===== src/rtl/fetch_controller.sv =====
// -----------------------------------------------------------------------------
// fetch_controller
//
// Instruction-fetch sequencer. Owns the program counter, runs a req/ack
// handshake with instruction memory (any number of wait cycles), and drives
// the IF/ID pipeline register's data, load enable and flush inputs.
// A one-entry buffer catches a word that returns while decode is stalled.
// After a redirect, a response that is still outstanding is discarded.
//
// Ports:
//   i_Clock        clock, rising edge
//   i_Reset_n      asynchronous active-low reset
//   o_IMemReq      fetch request, held until ack
//   o_IMemAddr     fetch address (always r_PC)
//   i_IMemAck      one-cycle response strobe, only honoured while requesting
//   i_IMemData     instruction word returned with the ack
//   i_Stall        decode hazard: IF/ID must hold
//   i_Redirect     branch/jump taken (one-cycle pulse)
//   i_RedirectPC   redirect target, low two bits ignored
//   o_FetchNextPC  PC+4 of the instruction presented to IF/ID
//   o_FetchInstr   instruction presented to IF/ID
//   o_FetchValid   o_FetchInstr/o_FetchNextPC are valid
//   o_IFIDEnable   IF/ID load enable
//   o_IFIDFlush    IF/ID valid clear, dominates enable
//   o_BubbleCount  saturating count of cycles without a valid IF/ID load
// -----------------------------------------------------------------------------
module fetch_controller #(
  parameter logic [31:0] RESET_PC   = 32'h0000_0000,
  parameter int          PERF_WIDTH = 16
) (
  input  logic                  i_Clock,
  input  logic                  i_Reset_n,
  output logic                  o_IMemReq,
  output logic [31:0]           o_IMemAddr,
  input  logic                  i_IMemAck,
  input  logic [31:0]           i_IMemData,
  input  logic                  i_Stall,
  input  logic                  i_Redirect,
  input  logic [31:0]           i_RedirectPC,
  output logic [31:0]           o_FetchNextPC,
  output logic [31:0]           o_FetchInstr,
  output logic                  o_FetchValid,
  output logic                  o_IFIDEnable,
  output logic                  o_IFIDFlush,
  output logic [PERF_WIDTH-1:0] o_BubbleCount
);

  typedef enum logic [1:0] {
    ST_BOOT    = 2'd0,
    ST_REQ     = 2'd1,
    ST_HOLD    = 2'd2,
    ST_DISCARD = 2'd3
  } state_t;

  state_t                r_State;
  state_t                w_NextState;
  logic [31:0]           r_PC;
  logic [31:0]           w_NextPC;
  logic [31:0]           r_Pending;
  logic [31:0]           w_NextPending;
  logic [31:0]           r_BufInstr;
  logic [31:0]           r_BufNextPC;
  logic                  w_BufLoad;
  logic [PERF_WIDTH-1:0] r_BubbleCount;
  logic                  w_Bubble;

  logic [31:0]           w_PCPlus4;
  logic [31:0]           w_RedirTarget;
  logic                  w_Req;
  logic                  w_Valid;
  logic                  w_Enable;
  logic                  w_Flush;
  logic [31:0]           w_Instr;
  logic [31:0]           w_NextPCOut;

  function automatic logic [PERF_WIDTH-1:0] sat_inc(input logic [PERF_WIDTH-1:0] v);
    return (&v) ? v : v + PERF_WIDTH'(1);
  endfunction

  // Natural 32-bit wrap gives 0xFFFF_FFFC + 4 = 0.
  assign w_PCPlus4     = r_PC + 32'd4;
  assign w_RedirTarget = i_RedirectPC & ~32'd3;

  always_comb begin
    w_NextState   = r_State;
    w_NextPC      = r_PC;
    w_NextPending = r_Pending;
    w_BufLoad     = 1'b0;
    w_Req         = 1'b0;
    w_Valid       = 1'b0;
    w_Enable      = 1'b0;
    w_Flush       = 1'b0;
    w_Instr       = r_BufInstr;
    w_NextPCOut   = r_BufNextPC;

    case (r_State)
      ST_BOOT: begin
        // Redirects are ignored here; always move on to the first fetch.
        w_Flush     = 1'b1;
        w_NextState = ST_REQ;
      end

      ST_REQ: begin
        w_Req       = 1'b1;
        w_Instr     = i_IMemData;
        w_NextPCOut = w_PCPlus4;
        if (i_Redirect) begin
          w_Flush = 1'b1;
          if (i_IMemAck) begin
            w_NextPC = w_RedirTarget;
          end else begin
            // Keep the address stable until the old request completes.
            w_NextPending = w_RedirTarget;
            w_NextState   = ST_DISCARD;
          end
        end else if (i_IMemAck) begin
          w_Valid  = 1'b1;
          w_NextPC = w_PCPlus4;
          if (i_Stall) begin
            w_BufLoad   = 1'b1;
            w_NextState = ST_HOLD;
          end else begin
            w_Enable = 1'b1;
          end
        end else begin
          w_Enable = !i_Stall;
        end
      end

      ST_HOLD: begin
        if (i_Redirect) begin
          w_Flush     = 1'b1;
          w_NextPC    = w_RedirTarget;
          w_NextState = ST_REQ;
        end else begin
          w_Valid  = 1'b1;
          w_Enable = !i_Stall;
          if (!i_Stall) begin
            w_NextState = ST_REQ;
          end
        end
      end

      ST_DISCARD: begin
        w_Req = 1'b1;
        if (i_Redirect) begin
          w_Flush       = 1'b1;
          w_NextPending = w_RedirTarget;
          if (i_IMemAck) begin
            w_NextPC    = w_RedirTarget;
            w_NextState = ST_REQ;
          end
        end else begin
          w_Enable = !i_Stall;
          if (i_IMemAck) begin
            w_NextPC    = r_Pending;
            w_NextState = ST_REQ;
          end
        end
      end

      default: begin
        w_NextState = ST_BOOT;
      end
    endcase
  end

  assign w_Bubble = (r_State != ST_BOOT) && !(w_Valid && w_Enable);

  // Control state: asynchronously reset.
  always_ff @(posedge i_Clock or negedge i_Reset_n) begin
    if (!i_Reset_n) begin
      r_State       <= ST_BOOT;
      r_PC          <= RESET_PC;
      r_BubbleCount <= '0;
    end else begin
      r_State <= w_NextState;
      r_PC    <= w_NextPC;
      if (w_Bubble) begin
        r_BubbleCount <= sat_inc(r_BubbleCount);
      end
    end
  end

  // Data holding registers: only meaningful once qualified by state.
  always_ff @(posedge i_Clock) begin
    r_Pending <= w_NextPending;
    if (w_BufLoad) begin
      r_BufInstr  <= i_IMemData;
      r_BufNextPC <= w_PCPlus4;
    end
  end

  assign o_IMemReq     = w_Req;
  assign o_IMemAddr    = r_PC;
  assign o_FetchValid  = w_Valid;
  assign o_FetchInstr  = w_Instr;
  assign o_FetchNextPC = w_NextPCOut;
  assign o_IFIDEnable  = w_Enable;
  assign o_IFIDFlush   = w_Flush;
  assign o_BubbleCount = r_BubbleCount;

endmodule


===== config.mk =====
export PLATFORM = asap7
export DESIGN_NAME = fetch_controller
export DESIGN_NICKNAME = d
export VERILOG_FILES = /design/src/rtl/fetch_controller.sv
export SDC_FILE = /design/constraint.sdc
export NUM_CORES = 1
export LEC_CHECK = 0
export BUFFER_PORTS_ARGS = -buffer_cell BUFx2_ASAP7_75t_R
export CAP_MARGIN = 30
export CORE_MARGIN = 1
export CORE_UTILIZATION = 46
export CORNER = BC
export DETAILED_ROUTE_END_ITERATION = 10
export GPL_TIMING_DRIVEN = 0
export PLACE_DENSITY = 0.73
export SETUP_SLACK_MARGIN = 20.0
export SYNTH_ARGS = -nofsm -noshare
export SYNTH_HDL_FRONTEND = slang
export SYNTH_SLANG_ARGS = --single-unit

===== constraint.sdc =====
# times in ps, capacitances in fF
create_clock -name i_Clock -period 750 [get_ports i_Clock]
set_input_delay 75 -clock i_Clock [delete_from_list [all_inputs] [get_ports i_Clock]]
set_output_delay 75 -clock i_Clock [all_outputs]
set_load 1 [all_outputs]

==> impl_metrics.prom, run 1 <==
# TYPE chip_impl_metric gauge
chip_impl_metric{name="timing.critical_path.required",unit="ps"} 675
chip_impl_metric{name="numClockSinks",unit=""} 144
chip_impl_metric{name="wire_per_inst",unit="um"} 2.30
chip_impl_metric{name="dp_cells",unit=""} 1333
chip_impl_metric{name="use_m2",unit=""} 0.263
chip_impl_metric{name="core_region_area",unit="sq um"} 265
chip_impl_metric{name="die_width",unit="um"} 18.4
chip_impl_metric{name="final_cells",unit=""} 1365
chip_impl_metric{name="worst_skew_pair.late_latency",unit="ps"} 67
chip_impl_metric{name="worst_ep_arrival_time",unit="ps"} 315
chip_impl_metric{name="min_period",unit="ps"} 390
chip_impl_info{name="cp_top_family",value="simple AND/OR/NAND/NOR gates"} 1
chip_impl_metric{name="first_global_vias",unit=""} 8832
chip_impl_metric{name="crit_fanout",unit=""} 10
chip_impl_metric{name="timing.slew.headroom",unit=""} 0.437
chip_impl_info{name="cts_root_buffer",value="BUFx4_ASAP7_75t_R"} 1
chip_impl_metric{name="finalWirelength",unit="mm"} 3.14
chip_impl_metric{name="numCtsBuffers",unit=""} 17
chip_impl_metric{name="dr.first_iter.drc_count",unit=""} 206
chip_impl_info{name="critical_path.cell_chain",value="OR5x1 -> OR3x1 -> BUFx6f -> OR4x1 -> OAI21x1 -> AND2x2 -> OA21x2 -> BUFx2"} 1
chip_impl_metric{name="comb_power_share",unit=""} 0.389
chip_impl_metric{name="achievable-frequency",unit="GHz"} 2.56
chip_impl_metric{name="vdd_ir_drop_max",unit="uV"} 2830
chip_impl_info{name="cp-end-kind",value="output pin"} 1
chip_impl_metric{name="m3_track_usage_gr",unit=""} 0.210
chip_impl_info{name="critical_path.startpoint_type",value="flip-flop"} 1
chip_impl_metric{name="finish.net_count",unit=""} 1301
chip_impl_info{name="tritoncts",value="built"} 1
chip_impl_metric{name="hold_viol",unit=""} 0
chip_impl_metric{name="remaining_antenna_violation_count_after_routing",unit=""} 0
chip_impl_metric{name="mappedNetlistArea",unit="sq um"} 124
chip_impl_metric{name="htreeDepth",unit=""} 4
chip_impl_metric{name="firstDrtPassIters",unit=""} 4
chip_impl_metric{name="clock_skew",unit="ps"} 8.04
chip_impl_metric{name="clock_tree.buffer_depth",unit=""} 2
chip_impl_info{name="setup.worst_path.class",value="flip-flop to output pin"} 1
chip_impl_metric{name="grt_pass1_wl",unit="mm"} 4.74
chip_impl_metric{name="setup_total_negative_slack",unit="ps"} 0
chip_impl_metric{name="detailedPlacementHpwl",unit="mm"} 2.43
chip_impl_metric{name="power_leakage",unit="nW"} 82.4
chip_impl_metric{name="crit_buf_inv",unit=""} 2
chip_impl_metric{name="synth_top_cell_area_share",unit=""} 0.222
chip_impl_metric{name="synth_sequential_area_ratio",unit=""} 0.375
chip_impl_metric{name="grt_max_degree",unit=""} 51
chip_impl_metric{name="power_frac_seq",unit=""} 0.388
chip_impl_metric{name="gr-usage-all-layers",unit=""} 0.109
chip_impl_info{name="grt_setup_unrepaired",value="false"} 1
chip_impl_metric{name="critical-path-max-stage-delay",unit="ps"} 56
chip_impl_metric{name="routed_vias",unit=""} 9988
chip_impl_metric{name="finalPower",unit="mW"} 1.26
chip_impl_metric{name="fp.dieH",unit="um"} 18.4
chip_impl_metric{name="cts_resized",unit=""} 0
chip_impl_metric{name="placementRows",unit=""} 60
chip_impl_metric{name="use_m4",unit=""} 0.0347
chip_impl_info{name="outcome",value="complete, no violations"} 1
chip_impl_metric{name="count_of_hold_buffers_inserted_by_post_cts_repair",unit=""} 0
chip_impl_metric{name="total_power_divided_by_cell_area",unit="nW/um^2"} 8500
chip_impl_info{name="netlist.top_cell.by_area",value="DFFHQNx1_ASAP7_75t_R"} 1
chip_impl_metric{name="maxCapViolCount",unit=""} 0
chip_impl_metric{name="worst-slew-pin-transition",unit="ps"} 180
chip_impl_metric{name="port_buffers",unit=""} 182
chip_impl_metric{name="routed_via_density",unit=""} 7.32
chip_impl_metric{name="fin_crit_sh",unit=""} 0.520
chip_impl_metric{name="cts_post_setup_buffers_inserted",unit=""} 0
chip_impl_metric{name="area_growth_syn_to_layout",unit="%"} 19.6
chip_impl_info{name="slowest_stage",value="DFFASRHQNx1_ASAP7_75t_R"} 1
chip_impl_metric{name="clock_power_share",unit=""} 0.224
chip_impl_metric{name="grt_overflow_total",unit=""} 0
chip_impl_metric{name="number_of_setup_violations_in_the_final_report",unit=""} 0
chip_impl_info{name="yosys-top-cells-area",value="DFFHQNx1_ASAP7_75t_R (22%), DFFASRHQNx1_ASAP7_75t_R (15%), AO21x1_ASAP7_75t_R (12%)"} 1
chip_impl_metric{name="power_switching",unit="mW"} 0.433
chip_impl_metric{name="diodes",unit=""} 0
chip_impl_metric{name="synthesis.yosys.warnings",unit=""} 1
chip_impl_metric{name="syn-mean-instance-area",unit="sq um"} 0.126
chip_impl_info{name="hp-class",value="input pin to flip-flop"} 1
chip_impl_metric{name="ys_ff_latch",unit=""} 144
chip_impl_info{name="grt.busiest_layer",value="M2"} 1
chip_impl_metric{name="intPower",unit="mW"} 0.823
chip_impl_metric{name="slew_viol_final",unit=""} 0
chip_impl_metric{name="synth_cells",unit=""} 982
chip_impl_metric{name="clock_edge_transition_at_the_registers_on_the_reported_setup_and_hold_paths",unit="ps"} 14
chip_impl_metric{name="synth_cell_type_count",unit=""} 34
chip_impl_metric{name="switching_share_of_power",unit=""} 0.345
chip_impl_metric{name="drc",unit=""} 0
chip_impl_metric{name="drive_above_1_share",unit=""} 0.362
chip_impl_metric{name="floorplan.die_area",unit="sq um"} 338
chip_impl_metric{name="floorplan.initialDensity",unit=""} 0.466
chip_impl_metric{name="ioPinCount",unit=""} 185
chip_impl_metric{name="globalplace.congestion",unit=""} 0.617
flip-flops by register name, indices dropped and copies added, names as in the netlist:
| name | cells |
|---|---|
| o_IMemAddr | 32 |
| r_BufInstr | 32 |
| r_BufNextPC | 32 |
| r_Pending | 30 |
| o_BubbleCount | 16 |
| r_State | 2 |
cells by family after synthesis:
logic type             Yosys count  share of synthesized area
buffers and inverters          153                     0.0736
flip-flops                     144                      0.375
XOR/XNOR                        30                     0.0397
other                            1                   0.000354
AND/OR/NAND/NOR                321                      0.232
AO/OA/AOI/OAI                  333                      0.279
Yosys cell counts, drive strengths merged:
cell and count:
OA22 9, OAI21 13, NOR2 152, OA211 14
XNOR2 29, DFFASRHQN 50, AO221 19, OA21 70
OR4 21, OR2 6, AOI221 1, BUF 74
AO21 166, OR3 38, NAND2 52, OAI22 1
OR5 7, AOI211 3, NOR3 1, AOI22 6
DFFHQN 94, INV 79, AND3 5, AO31 1
TIEHI 1, AO32 13, AO22 10, AOI21 7
AND2 39, XOR2 1
power by group through the flow:
stage | Clock [mW] | Combinational, mW | Sequential, mW
2_1_floorplan | 0 | 0.369 | 0.485
4_1_cts | 0.282 | 0.489 | 0.486
5_1_grt | 0.292 | 0.511 | 0.491
3_3_place_gp | 0 | 0.485 | 0.493
6_report | 0.281 | 0.488 | 0.487
3_5_place_dp | 0 | 0.488 | 0.494
layer usage:
| layer | up-vias | wire (um) |
|---|---|---|
| M1 | 3790 | - |
| M2 | 5313 | 1190 |
| M3 | 775 | 1460 |
| M4 | 110 | 399 |
| M5 | 0 | 91 |
| M6 | 0 | 0 |
| M7 | - | 0 |
worst paths after layout:
kind / start / endpoint / slack [ps] / depth (start not counted)
setup / recovery: o_IMemAddr[5]$_DFFE_PN0P_ / o_FetchNextPC[28] / 360 / 8
hold / removal: i_IMemData[0] / r_BufInstr[0]$_DFFE_PP_ / 23 / 2
setup reg to reg: o_BubbleCount[1]$_DFFE_PN0P_ / o_BubbleCount[9]$_DFFE_PN0P_ / 478 / 7
hold reg to reg: o_BubbleCount[14]$_DFFE_PN0P_ / o_BubbleCount[15]$_DFFE_PN0P_ / 40 / 1
max in group asynchronous: i_Reset_n / o_IMemAddr[3]$_DFFE_PN0P_ / 667 / 1
min in group asynchronous: i_Reset_n / o_BubbleCount[2]$_DFFE_PN0P_ / 43 / 1
stage by stage:
step | instance area, sq um | hold WS [ps] | setup WS (ps) | utilization
after floorplan | 126 | 38.4 | 457 | -
after global placement | 143 | 39.8 | 429 | 0.538
after detailed placement | 143 | 40.4 | 428 | 0.538
after CTS | 148 | 24.2 | 360 | 0.558
after global routing | 148 | 20.9 | 350 | 0.558
final | 148 | 22.9 | 360 | 0.558
layout make-up:
| type | instances | area, sq um |
|---|---|---|
| tie cells | 50 | 2.19 |
| multi-input cells | 684 | 68.1 |
| plain buffers | 74 | 5.64 |
| well taps | 120 | 3.50 |
| repair buffers | 182 | 13.3 |
| fillers | 1470 | 117 |
| inverters | 79 | 3.46 |
| clock inverters | 13 | 1.69 |
| flip-flops and latches | 144 | 46.4 |
| clock buffers | 19 | 3.60 |
placed cells by master, fill, tap and decap left out, types with 9 or more instances in the layout:
cell type / count
AO221x1_ASAP7_75t_R: 19
BUFx2_ASAP7_75t_R: 251
DFFHQNx1_ASAP7_75t_R: 94
AO22x1_ASAP7_75t_R: 10
OA211x2_ASAP7_75t_R: 14
BUFx10_ASAP7_75t_R: 16
AO21x1_ASAP7_75t_R: 166
OR3x1_ASAP7_75t_R: 37
AO32x1_ASAP7_75t_R: 13
NAND2x1_ASAP7_75t_R: 52
OR4x1_ASAP7_75t_R: 21
NOR2x1_ASAP7_75t_R: 152
XNOR2x2_ASAP7_75t_R: 22
AND2x2_ASAP7_75t_R: 39
OAI21x1_ASAP7_75t_R: 13
DFFASRHQNx1_ASAP7_75t_R: 50
TIEHIx1_ASAP7_75t_R: 50
INVx1_ASAP7_75t_R: 79
OA21x2_ASAP7_75t_R: 70
OA22x2_ASAP7_75t_R: 9
No activity file was read; power rests on OpenSTA's default activity.
==> inputs of run 2 (changes only) <==
--- a/config.mk
+++ b/config.mk
@@ -5,6 +5,7 @@
 export SDC_FILE = /design/constraint.sdc
 export NUM_CORES = 1
 export LEC_CHECK = 0
+export ABC_AREA = 1
 export BUFFER_PORTS_ARGS = -buffer_cell BUFx2_ASAP7_75t_R
 export CAP_MARGIN = 30
 export CORE_MARGIN = 1
@@ -12,7 +13,7 @@
 export CORNER = BC
 export DETAILED_ROUTE_END_ITERATION = 10
 export GPL_TIMING_DRIVEN = 0
-export PLACE_DENSITY = 0.73
+export PLACE_DENSITY = 0.75
 export SETUP_SLACK_MARGIN = 20.0
 export SYNTH_ARGS = -nofsm -noshare
 export SYNTH_HDL_FRONTEND = slang
==> constraint.sdc (replaced) <==
# times in ps, capacitances in fF
create_clock -name i_Clock -period 330 [get_ports i_Clock]
set_input_delay 33 -clock i_Clock [delete_from_list [all_inputs] [get_ports i_Clock]]
set_output_delay 33 -clock i_Clock [all_outputs]
set_load 1 [all_outputs]
==> impl_metrics.prom, run 2 <==
# TYPE chip_impl_metric gauge
chip_impl_metric{name="clock_power_share",unit=""} 0.154
chip_impl_metric{name="vdd_ir_drop_max",unit="uV"} 8250
chip_impl_metric{name="floorplan.initialDensity",unit=""} 0.469
chip_impl_metric{name="switching_share_of_power",unit=""} 0.405
chip_impl_metric{name="grt_max_degree",unit=""} 51
chip_impl_info{name="hp-class",value="input pin to asynchronous set/reset pin"} 1
chip_impl_metric{name="numCtsBuffers",unit=""} 17
chip_impl_info{name="post_synth_most_frequent_cells",value="NOR2x1_ASAP7_75t_R (225), AO21x1_ASAP7_75t_R (180), NAND2x1_ASAP7_75t_R (158)"} 1
chip_impl_info{name="cp-end-kind",value="output pin"} 1
chip_impl_metric{name="timing.critical_path.required",unit="ps"} 297
chip_impl_metric{name="area_growth_syn_to_layout",unit="%"} 31.4
chip_impl_metric{name="placementRows",unit=""} 63
chip_impl_metric{name="achievable-frequency",unit="GHz"} 3.14
chip_impl_metric{name="firstDrtPassIters",unit=""} 4
chip_impl_metric{name="dr.first_iter.drc_count",unit=""} 184
chip_impl_metric{name="syn-mean-instance-area",unit="sq um"} 0.118
chip_impl_metric{name="final_design_area_no_fill",unit="sq um"} 181
chip_impl_info{name="most_used_cells_in_the_layout_excluding_fill_and_tap_cells",value="BUFx2_ASAP7_75t_R (347), NOR2x1_ASAP7_75t_R (219), AO21x1_ASAP7_75t_R (180)"} 1
chip_impl_metric{name="detailedPlacementHpwl",unit="mm"} 2.51
chip_impl_metric{name="worst-slew-pin-transition",unit="ps"} 213
chip_impl_info{name="worst_r2r_startpoint",value="r_State[1]$_DFFE_PN0P_"} 1
chip_impl_metric{name="ff_latch_area",unit="sq um"} 46.4
chip_impl_metric{name="ys_ff_latch",unit=""} 144
chip_impl_info{name="critical_path.cell_chain",value="BUFx6f -> NOR2x2 -> NAND2x2 -> NOR2x2 -> NAND2x2 -> NOR2x1 -> NAND2x1 -> AND2x2 -> NOR2x1 -> AO21x1 -> BUFx3"} 1
chip_impl_metric{name="clock_skew",unit="ps"} 5.44
chip_impl_metric{name="htreeDepth",unit=""} 4
chip_impl_info{name="setup.worst_path.class",value="flip-flop to output pin"} 1
chip_impl_info{name="netlist.top_cell.by_area",value="DFFHQNx1_ASAP7_75t_R"} 1
chip_impl_metric{name="drive_above_1_share",unit=""} 0.379
chip_impl_metric{name="remaining_antenna_violation_count_after_routing",unit=""} 0
chip_impl_metric{name="min_period",unit="ps"} 318
chip_impl_metric{name="synth_cell_type_count",unit=""} 31
chip_impl_metric{name="r2r_cells",unit=""} 9
chip_impl_metric{name="gr-usage-all-layers",unit=""} 0.113
chip_impl_info{name="cts_root_buffer",value="BUFx4_ASAP7_75t_R"} 1
chip_impl_metric{name="mappedNetlistArea",unit="sq um"} 138
chip_impl_metric{name="number_of_setup_violations_in_the_final_report",unit=""} 0
chip_impl_metric{name="clock_edge_transition_at_the_registers_on_the_reported_setup_and_hold_paths",unit="ps"} 15
chip_impl_info{name="layout.cells.most_common",value="BUFx2_ASAP7_75t_R"} 1
chip_impl_metric{name="die_width",unit="um"} 19.3
chip_impl_metric{name="synth_top_cell_area_share",unit=""} 0.199
chip_impl_info{name="post-synth-top-count-cell",value="NOR2x1_ASAP7_75t_R"} 1
chip_impl_metric{name="power_switching",unit="mW"} 2.03
chip_impl_metric{name="crit_buf_inv",unit=""} 2
chip_impl_metric{name="setup_total_negative_slack",unit="ps"} 0
chip_impl_metric{name="dpl-instance-area",unit="sq um"} 157
chip_impl_metric{name="comb_power_share",unit=""} 0.566
chip_impl_metric{name="worst_skew_pair.late_latency",unit="ps"} 65
chip_impl_info{name="tritoncts",value="built"} 1
chip_impl_info{name="synth-main-ff-cell",value="DFFHQNx1_ASAP7_75t_R"} 1
chip_impl_metric{name="fin_crit_sh",unit=""} 0.964
chip_impl_metric{name="total_power_divided_by_cell_area",unit="nW/um^2"} 27700
chip_impl_metric{name="finalWirelength",unit="mm"} 3.53
chip_impl_metric{name="grt_pass1_wl",unit="mm"} 5.34
chip_impl_info{name="critical_path.startpoint_type",value="flip-flop"} 1
chip_impl_metric{name="synth_sequential_area_ratio",unit=""} 0.336
chip_impl_metric{name="first_global_vias",unit=""} 10700
chip_impl_metric{name="power_leakage",unit="nW"} 105
chip_impl_metric{name="port_buffers",unit=""} 181
chip_impl_metric{name="wire_per_inst",unit="um"} 2.02
chip_impl_info{name="yosys-top-cells-area",value="DFFHQNx1_ASAP7_75t_R (20%), NOR2x1_ASAP7_75t_R (14%), DFFASRHQNx1_ASAP7_75t_R (14%)"} 1
chip_impl_metric{name="finish.net_count",unit=""} 1678
chip_impl_metric{name="maxCapViolCount",unit=""} 0
chip_impl_metric{name="drc",unit=""} 0
chip_impl_metric{name="numClockSinks",unit=""} 144
chip_impl_metric{name="diodes",unit=""} 0
chip_impl_metric{name="clock_tree.buffer_depth",unit=""} 2
chip_impl_metric{name="regToRegSetupSlack",unit="ps"} 77
chip_impl_metric{name="intPower",unit="mW"} 2.98
chip_impl_metric{name="multi_input_comb_area",unit="sq um"} 81.8
chip_impl_metric{name="synthesis.yosys.warnings",unit=""} 1
chip_impl_metric{name="synth_cells",unit=""} 1169
chip_impl_metric{name="timing.slew.headroom",unit=""} 0.333
chip_impl_info{name="outcome",value="complete, no violations"} 1
chip_impl_metric{name="slew_viol_final",unit=""} 0
chip_impl_metric{name="floorplan.die_area",unit="sq um"} 373
chip_impl_metric{name="core_region_area",unit="sq um"} 294
chip_impl_metric{name="synth_async_sr_flop_share",unit=""} 0.347
chip_impl_metric{name="worst-path-stages",unit=""} 11
chip_impl_metric{name="worst_ep_arrival_time",unit="ps"} 285
chip_impl_info{name="crit-reg2reg-capture",value="o_BubbleCount[3]$_DFFE_PN0P_"} 1
chip_impl_metric{name="globalplace.congestion",unit=""} 0.585
chip_impl_info{name="slowest_stage",value="DFFASRHQNx1_ASAP7_75t_R"} 1
chip_impl_metric{name="grt_overflow_total",unit=""} 0
chip_impl_metric{name="crit_fanout",unit=""} 6
chip_impl_metric{name="routed_via_density",unit=""} 6.69
chip_impl_metric{name="fp.dieH",unit="um"} 19.3
chip_impl_metric{name="fillerInstances",unit=""} 1545
chip_impl_metric{name="power_frac_seq",unit=""} 0.280
chip_impl_metric{name="routed_vias",unit=""} 11700
chip_impl_metric{name="hold_viol",unit=""} 0
chip_impl_info{name="grt_setup_unrepaired",value="true"} 1
chip_impl_metric{name="critical-path-max-stage-delay",unit="ps"} 43
chip_impl_metric{name="ioPinCount",unit=""} 185
chip_impl_info{name="cp_top_family",value="simple AND/OR/NAND/NOR gates"} 1
run 2: what timing repair did:
item / in CTS / in global routing
hold buffers: 121 / 3
endpoints found under the setup margin: 20 / 39
hold endpoints to repair: 62 / 6
setup buffers: 41 / 26
resized for setup: 27 / 23
pin swaps: 24 / 31
run 2: logic make-up (layout without fill, tap and decap cells):
group,after synthesis,count (layout),synth area share
AOI/OAI and AO/OA,343,343,0.252
DFF,144,144,0.336
xor gates and xnor gates,28,28,0.0326
buffers and inverters,197,601,0.0797
and+or+nand+nor,456,456,0.299
other,1,50,0.000317
run 2: worst reg2reg max path: stages (launching register included):
cell                     delay [ps]
DFFASRHQNx1_ASAP7_75t_R          51
INVx2_ASAP7_75t_R                22
NOR2x2_ASAP7_75t_R               23
NAND2x2_ASAP7_75t_R              19
AO21x1_ASAP7_75t_R               19
OAI21x1_ASAP7_75t_R              15
INVx1_ASAP7_75t_R                13
OAI21x1_ASAP7_75t_R              25
BUFx3_ASAP7_75t_R                35
OAI21x1_ASAP7_75t_R              16
run 2: through the flow:
| stage | total power, mW | util | std cells | setup WS, ps | hold slack, ps |
|---|---|---|---|---|---|
| after global placement | 3.93 | 0.534 | 1525 | 45.3 | 44.4 |
| after CTS | 4.89 | 0.605 | 1719 | 12.6 | 0.777 |
| after global routing | 5.16 | 0.616 | 1748 | 2.18 | 0.193 |
| after detailed placement | 3.95 | 0.534 | 1525 | 45.7 | 44.4 |
| after floorplan | 3.34 | - | 1218 | 88.1 | 16.1 |
| final | 5.01 | 0.616 | 1748 | 11.8 | 0.997 |
run 2: worst max-delay path by stage:
stage	slack [ps]	to	startpoint
detailed placement	46	o_FetchNextPC[17]	o_IMemAddr[3]$_DFFE_PN0P_
floorplan	88	o_FetchNextPC[17]	o_IMemAddr[3]$_DFFE_PN0P_
CTS	13	o_FetchNextPC[26]	o_IMemAddr[2]$_DFFE_PN0P_
finish	12	o_FetchNextPC[26]	o_IMemAddr[2]$_DFFE_PN0P_
global placement	45	o_FetchNextPC[17]	o_IMemAddr[3]$_DFFE_PN0P_
global route	2	o_FetchNextPC[26]	o_IMemAddr[2]$_DFFE_PN0P_
run 2: power by group through the flow:
stage	clock network, mW	registers (mW)	logic (mW)
after CTS	0.774	1.40	2.72
after floorplan	0	1.41	1.93
final	0.772	1.40	2.83
after global routing	0.794	1.42	2.95
after detailed placement	0	1.44	2.51
after global placement	0	1.44	2.49
run 2: metal layers:
metal / track usage / vias to the layer above / wire length [um]
M6: 0 / 0 / 1
M1: - / 4554 / -
M4: 0.0351 / 126 / 478
M5: 0.0289 / 2 / 108
M3: 0.226 / 825 / 1690
M7: 0 / - / 0
M2: 0.264 / 6188 / 1250
run 2: cell type report:
class | count | share of cell area
Clock inverter | 11 | 0.0138
Timing Repair Buffer | 372 | 0.158
Sequential cell | 144 | 0.256
Tap cell | 126 | 0.0203
Tie cell | 50 | 0.0121
Inverter | 126 | 0.0311
Buffer | 71 | 0.0308
Multi-Input combinational cell | 827 | 0.452
Clock buffer | 21 | 0.0265
==> inputs of run 3 (changes only) <==
--- a/config.mk
+++ b/config.mk
@@ -5,7 +5,6 @@
 export SDC_FILE = /design/constraint.sdc
 export NUM_CORES = 1
 export LEC_CHECK = 0
-export ABC_AREA = 1
 export BUFFER_PORTS_ARGS = -buffer_cell BUFx2_ASAP7_75t_R
 export CAP_MARGIN = 30
 export CORE_MARGIN = 1
@@ -13,8 +12,8 @@
 export CORNER = BC
 export DETAILED_ROUTE_END_ITERATION = 10
 export GPL_TIMING_DRIVEN = 0
-export PLACE_DENSITY = 0.75
-export SETUP_SLACK_MARGIN = 20.0
+export PLACE_DENSITY = 0.76
+export SETUP_SLACK_MARGIN = 50.0
 export SYNTH_ARGS = -nofsm -noshare
 export SYNTH_HDL_FRONTEND = slang
 export SYNTH_SLANG_ARGS = --single-unit
==> impl_metrics.prom, run 3 (synthesis gave the netlist of run 1 again) <==
# TYPE chip_impl_metric gauge
chip_impl_info{name="outcome",value="complete, no violations"} 1
chip_impl_metric{name="drc",unit=""} 0
chip_impl_metric{name="wire_per_inst",unit="um"} 2.20
chip_impl_info{name="grt_setup_unrepaired",value="true"} 1
chip_impl_metric{name="firstDrtPassIters",unit=""} 4
chip_impl_metric{name="gr-usage-all-layers",unit=""} 0.119
chip_impl_metric{name="area_growth_syn_to_layout",unit="%"} 33.2
chip_impl_info{name="setup.worst_path.class",value="flip-flop to output pin"} 1
chip_impl_info{name="tritoncts",value="built"} 1
chip_impl_info{name="hp-class",value="input pin to asynchronous set/reset pin"} 1
chip_impl_metric{name="final_design_area_no_fill",unit="sq um"} 165
chip_impl_metric{name="power_leakage",unit="nW"} 95.8
chip_impl_metric{name="m4_wirelength",unit="um"} 452
chip_impl_metric{name="m3_wirelength",unit="mm"} 1.60
chip_impl_metric{name="clock_tree.buffer_depth",unit=""} 2
chip_impl_metric{name="switching_share_of_power",unit=""} 0.335
chip_impl_metric{name="number_of_setup_violations_in_the_final_report",unit=""} 0
chip_impl_metric{name="drive_above_1_share",unit=""} 0.447
chip_impl_metric{name="worst_skew_pair.late_latency",unit="ps"} 67
chip_impl_metric{name="comb_power_share",unit=""} 0.416
chip_impl_metric{name="vdd_ir_drop_max",unit="uV"} 7440
chip_impl_metric{name="hold_viol",unit=""} 0
chip_impl_info{name="layout.cells.most_common",value="BUFx2_ASAP7_75t_R"} 1
chip_impl_metric{name="remaining_antenna_violation_count_after_routing",unit=""} 0
chip_impl_metric{name="routed_vias",unit=""} 11000
chip_impl_metric{name="finalCoreUtilization",unit=""} 0.621
chip_impl_metric{name="wl_m2",unit="mm"} 1.22
chip_impl_metric{name="core_region_area",unit="sq um"} 265
chip_impl_metric{name="fillerInstances",unit=""} 1327
chip_impl_metric{name="total_power_divided_by_cell_area",unit="nW/um^2"} 19000
chip_impl_metric{name="min_period",unit="ps"} 324
chip_impl_metric{name="worst-slew-pin-transition",unit="ps"} 198
chip_impl_metric{name="clock_power_share",unit=""} 0.238
chip_impl_metric{name="detailedPlacementHpwl",unit="mm"} 2.41
chip_impl_metric{name="grt_pass1_wl",unit="mm"} 5.19
chip_impl_metric{name="globalplace.congestion",unit=""} 0.613
chip_impl_metric{name="port_buffers",unit=""} 182
chip_impl_metric{name="multi_input_comb_area",unit="sq um"} 68.5
chip_impl_metric{name="floorplan.initialDensity",unit=""} 0.466
chip_impl_metric{name="hold_ws",unit="ps"} 4.27
chip_impl_metric{name="dr.first_iter.drc_count",unit=""} 274
chip_impl_metric{name="floorplan.die_area",unit="sq um"} 338
chip_impl_metric{name="timing.critical_path.required",unit="ps"} 297
chip_impl_info{name="cts_root_buffer",value="BUFx4_ASAP7_75t_R"} 1
chip_impl_metric{name="timing.slew.headroom",unit=""} 0.382
chip_impl_metric{name="htreeDepth",unit=""} 4
chip_impl_metric{name="dpl-instance-area",unit="sq um"} 143
chip_impl_metric{name="achievable-frequency",unit="GHz"} 3.08
chip_impl_metric{name="clock_skew",unit="ps"} 8.13
chip_impl_metric{name="routed_via_density",unit=""} 7.08
chip_impl_metric{name="fin_crit_sh",unit=""} 0.983
chip_impl_metric{name="finalWirelength",unit="mm"} 3.40
chip_impl_metric{name="placementRows",unit=""} 60
chip_impl_metric{name="slew_viol_final",unit=""} 0
chip_impl_metric{name="finish.net_count",unit=""} 1485
chip_impl_metric{name="ff_latch_area",unit="sq um"} 46.4
chip_impl_metric{name="numClockSinks",unit=""} 144
chip_impl_metric{name="grt_max_degree",unit=""} 51
chip_impl_metric{name="die_width",unit="um"} 18.4
chip_impl_info{name="cp-end-kind",value="output pin"} 1
chip_impl_metric{name="first_global_vias",unit=""} 9872
chip_impl_metric{name="fp.dieH",unit="um"} 18.4
chip_impl_metric{name="crit_fanout",unit=""} 7
chip_impl_metric{name="maxCapViolCount",unit=""} 0
chip_impl_metric{name="dp_cells",unit=""} 1333
chip_impl_metric{name="ioPinCount",unit=""} 185
chip_impl_metric{name="diodes",unit=""} 0
chip_impl_metric{name="grt_overflow_total",unit=""} 0
chip_impl_metric{name="setup_total_negative_slack",unit="ps"} 0
chip_impl_metric{name="power_frac_seq",unit=""} 0.346
chip_impl_metric{name="intPower",unit="mW"} 2.08
chip_impl_metric{name="numCtsBuffers",unit=""} 17
chip_impl_metric{name="worst_ep_arrival_time",unit="ps"} 291
chip_impl_metric{name="power_switching",unit="mW"} 1.05
chip_impl_metric{name="final_cells",unit=""} 1549
chip_impl_info{name="critical_path.startpoint_type",value="flip-flop"} 1
chip_impl_metric{name="clock_edge_transition_at_the_registers_on_the_reported_setup_and_hold_paths",unit="ps"} 14
chip_impl_info{name="most_used_cells_in_the_layout_excluding_fill_and_tap_cells",value="BUFx2_ASAP7_75t_R (344), AO21x1_ASAP7_75t_R (166), NOR2x1_ASAP7_75t_R (150)"} 1
==> run 3: final timing paths <==
path / slack, ps / cells after the start / from / to
setup / recovery: 6 / 8 / o_IMemAddr[3]$_DFFE_PN0P_ / o_FetchNextPC[25]
hold / removal: 4 / 2 / i_Reset_n / o_BubbleCount[1]$_DFFE_PN0P_
setup reg to reg: 59 / 7 / o_BubbleCount[1]$_DFFE_PN0P_ / o_BubbleCount[9]$_DFFE_PN0P_
hold reg to reg: 41 / 1 / o_BubbleCount[15]$_DFFE_PN0P_ / o_BubbleCount[15]$_DFFE_PN0P_
max in group asynchronous: 273 / 2 / i_Reset_n / o_IMemAddr[1]$_DFFE_PN0P_
min in group i_Clock: 5 / 3 / i_Stall / r_State[0]$_DFFE_PN0P_
==> run 3: per-layer routing <==
layer | GRT usage | share of wire
M3 | 0.231 | 0.47
M2 | 0.282 | 0.36
M6 | 0 | 0
M7 | 0 | 0
M5 | 0.0363 | 0.038
M4 | 0.0322 | 0.13
==> run 3: layout make-up <==
cell class	count	area share
Tie cell	50	0.0133
Buffer	74	0.0354
Timing Repair Buffer	366	0.171
Clock inverter	12	0.0130
Multi-Input combinational cell	684	0.416
Sequential cell	144	0.282
Tap cell	120	0.0213
Inverter	79	0.0212
Clock buffer	20	0.0272
==> run 3: power groups by stage <==
stage	Sequential, mW	Clock [mW]	Combinational, mW
finish	1.08	0.744	1.30
detailed placement	1.12	0	1.11
global route	1.09	0.766	1.35
global placement	1.12	0	1.10
floorplan	1.10	0	0.838
CTS	1.08	0.746	1.27
==> run 3: per-stage QoR <==
| step | worst slack, ps | power [mW] |
|---|---|---|
| 3_3_place_gp | 51.8 | 2.22 |
| 4_1_cts | 9.78 | 3.10 |
| 5_1_grt | -1.25 | 3.21 |
| 3_5_place_dp | 50.6 | 2.23 |
| 2_1_floorplan | 78.8 | 1.94 |
| 6_report | 5.65 | 3.13 |
==> run 3: timing repair <==
item / in CTS / in global routing
setup buffers: 52 / 7
pin swaps: 34 / 17
resized for setup: 36 / 12
hold buffers: 124 / 1
endpoints found under the hold margin: 65 / 1
setup endpoints to repair: 58 / 55
==> run 3: critical path, cell delays in order, from the launching register on <==
cell,delay (ps)
DFFASRHQNx1_ASAP7_75t_R,44
BUFx6f_ASAP7_75t_R,16
OR5x1_ASAP7_75t_R,31
OR3x1_ASAP7_75t_R,27
BUFx6f_ASAP7_75t_R,17
OR4x1_ASAP7_75t_R,35
XNOR2x1_ASAP7_75t_R,22
OA21x2_ASAP7_75t_R,19
BUFx3_ASAP7_75t_R,12
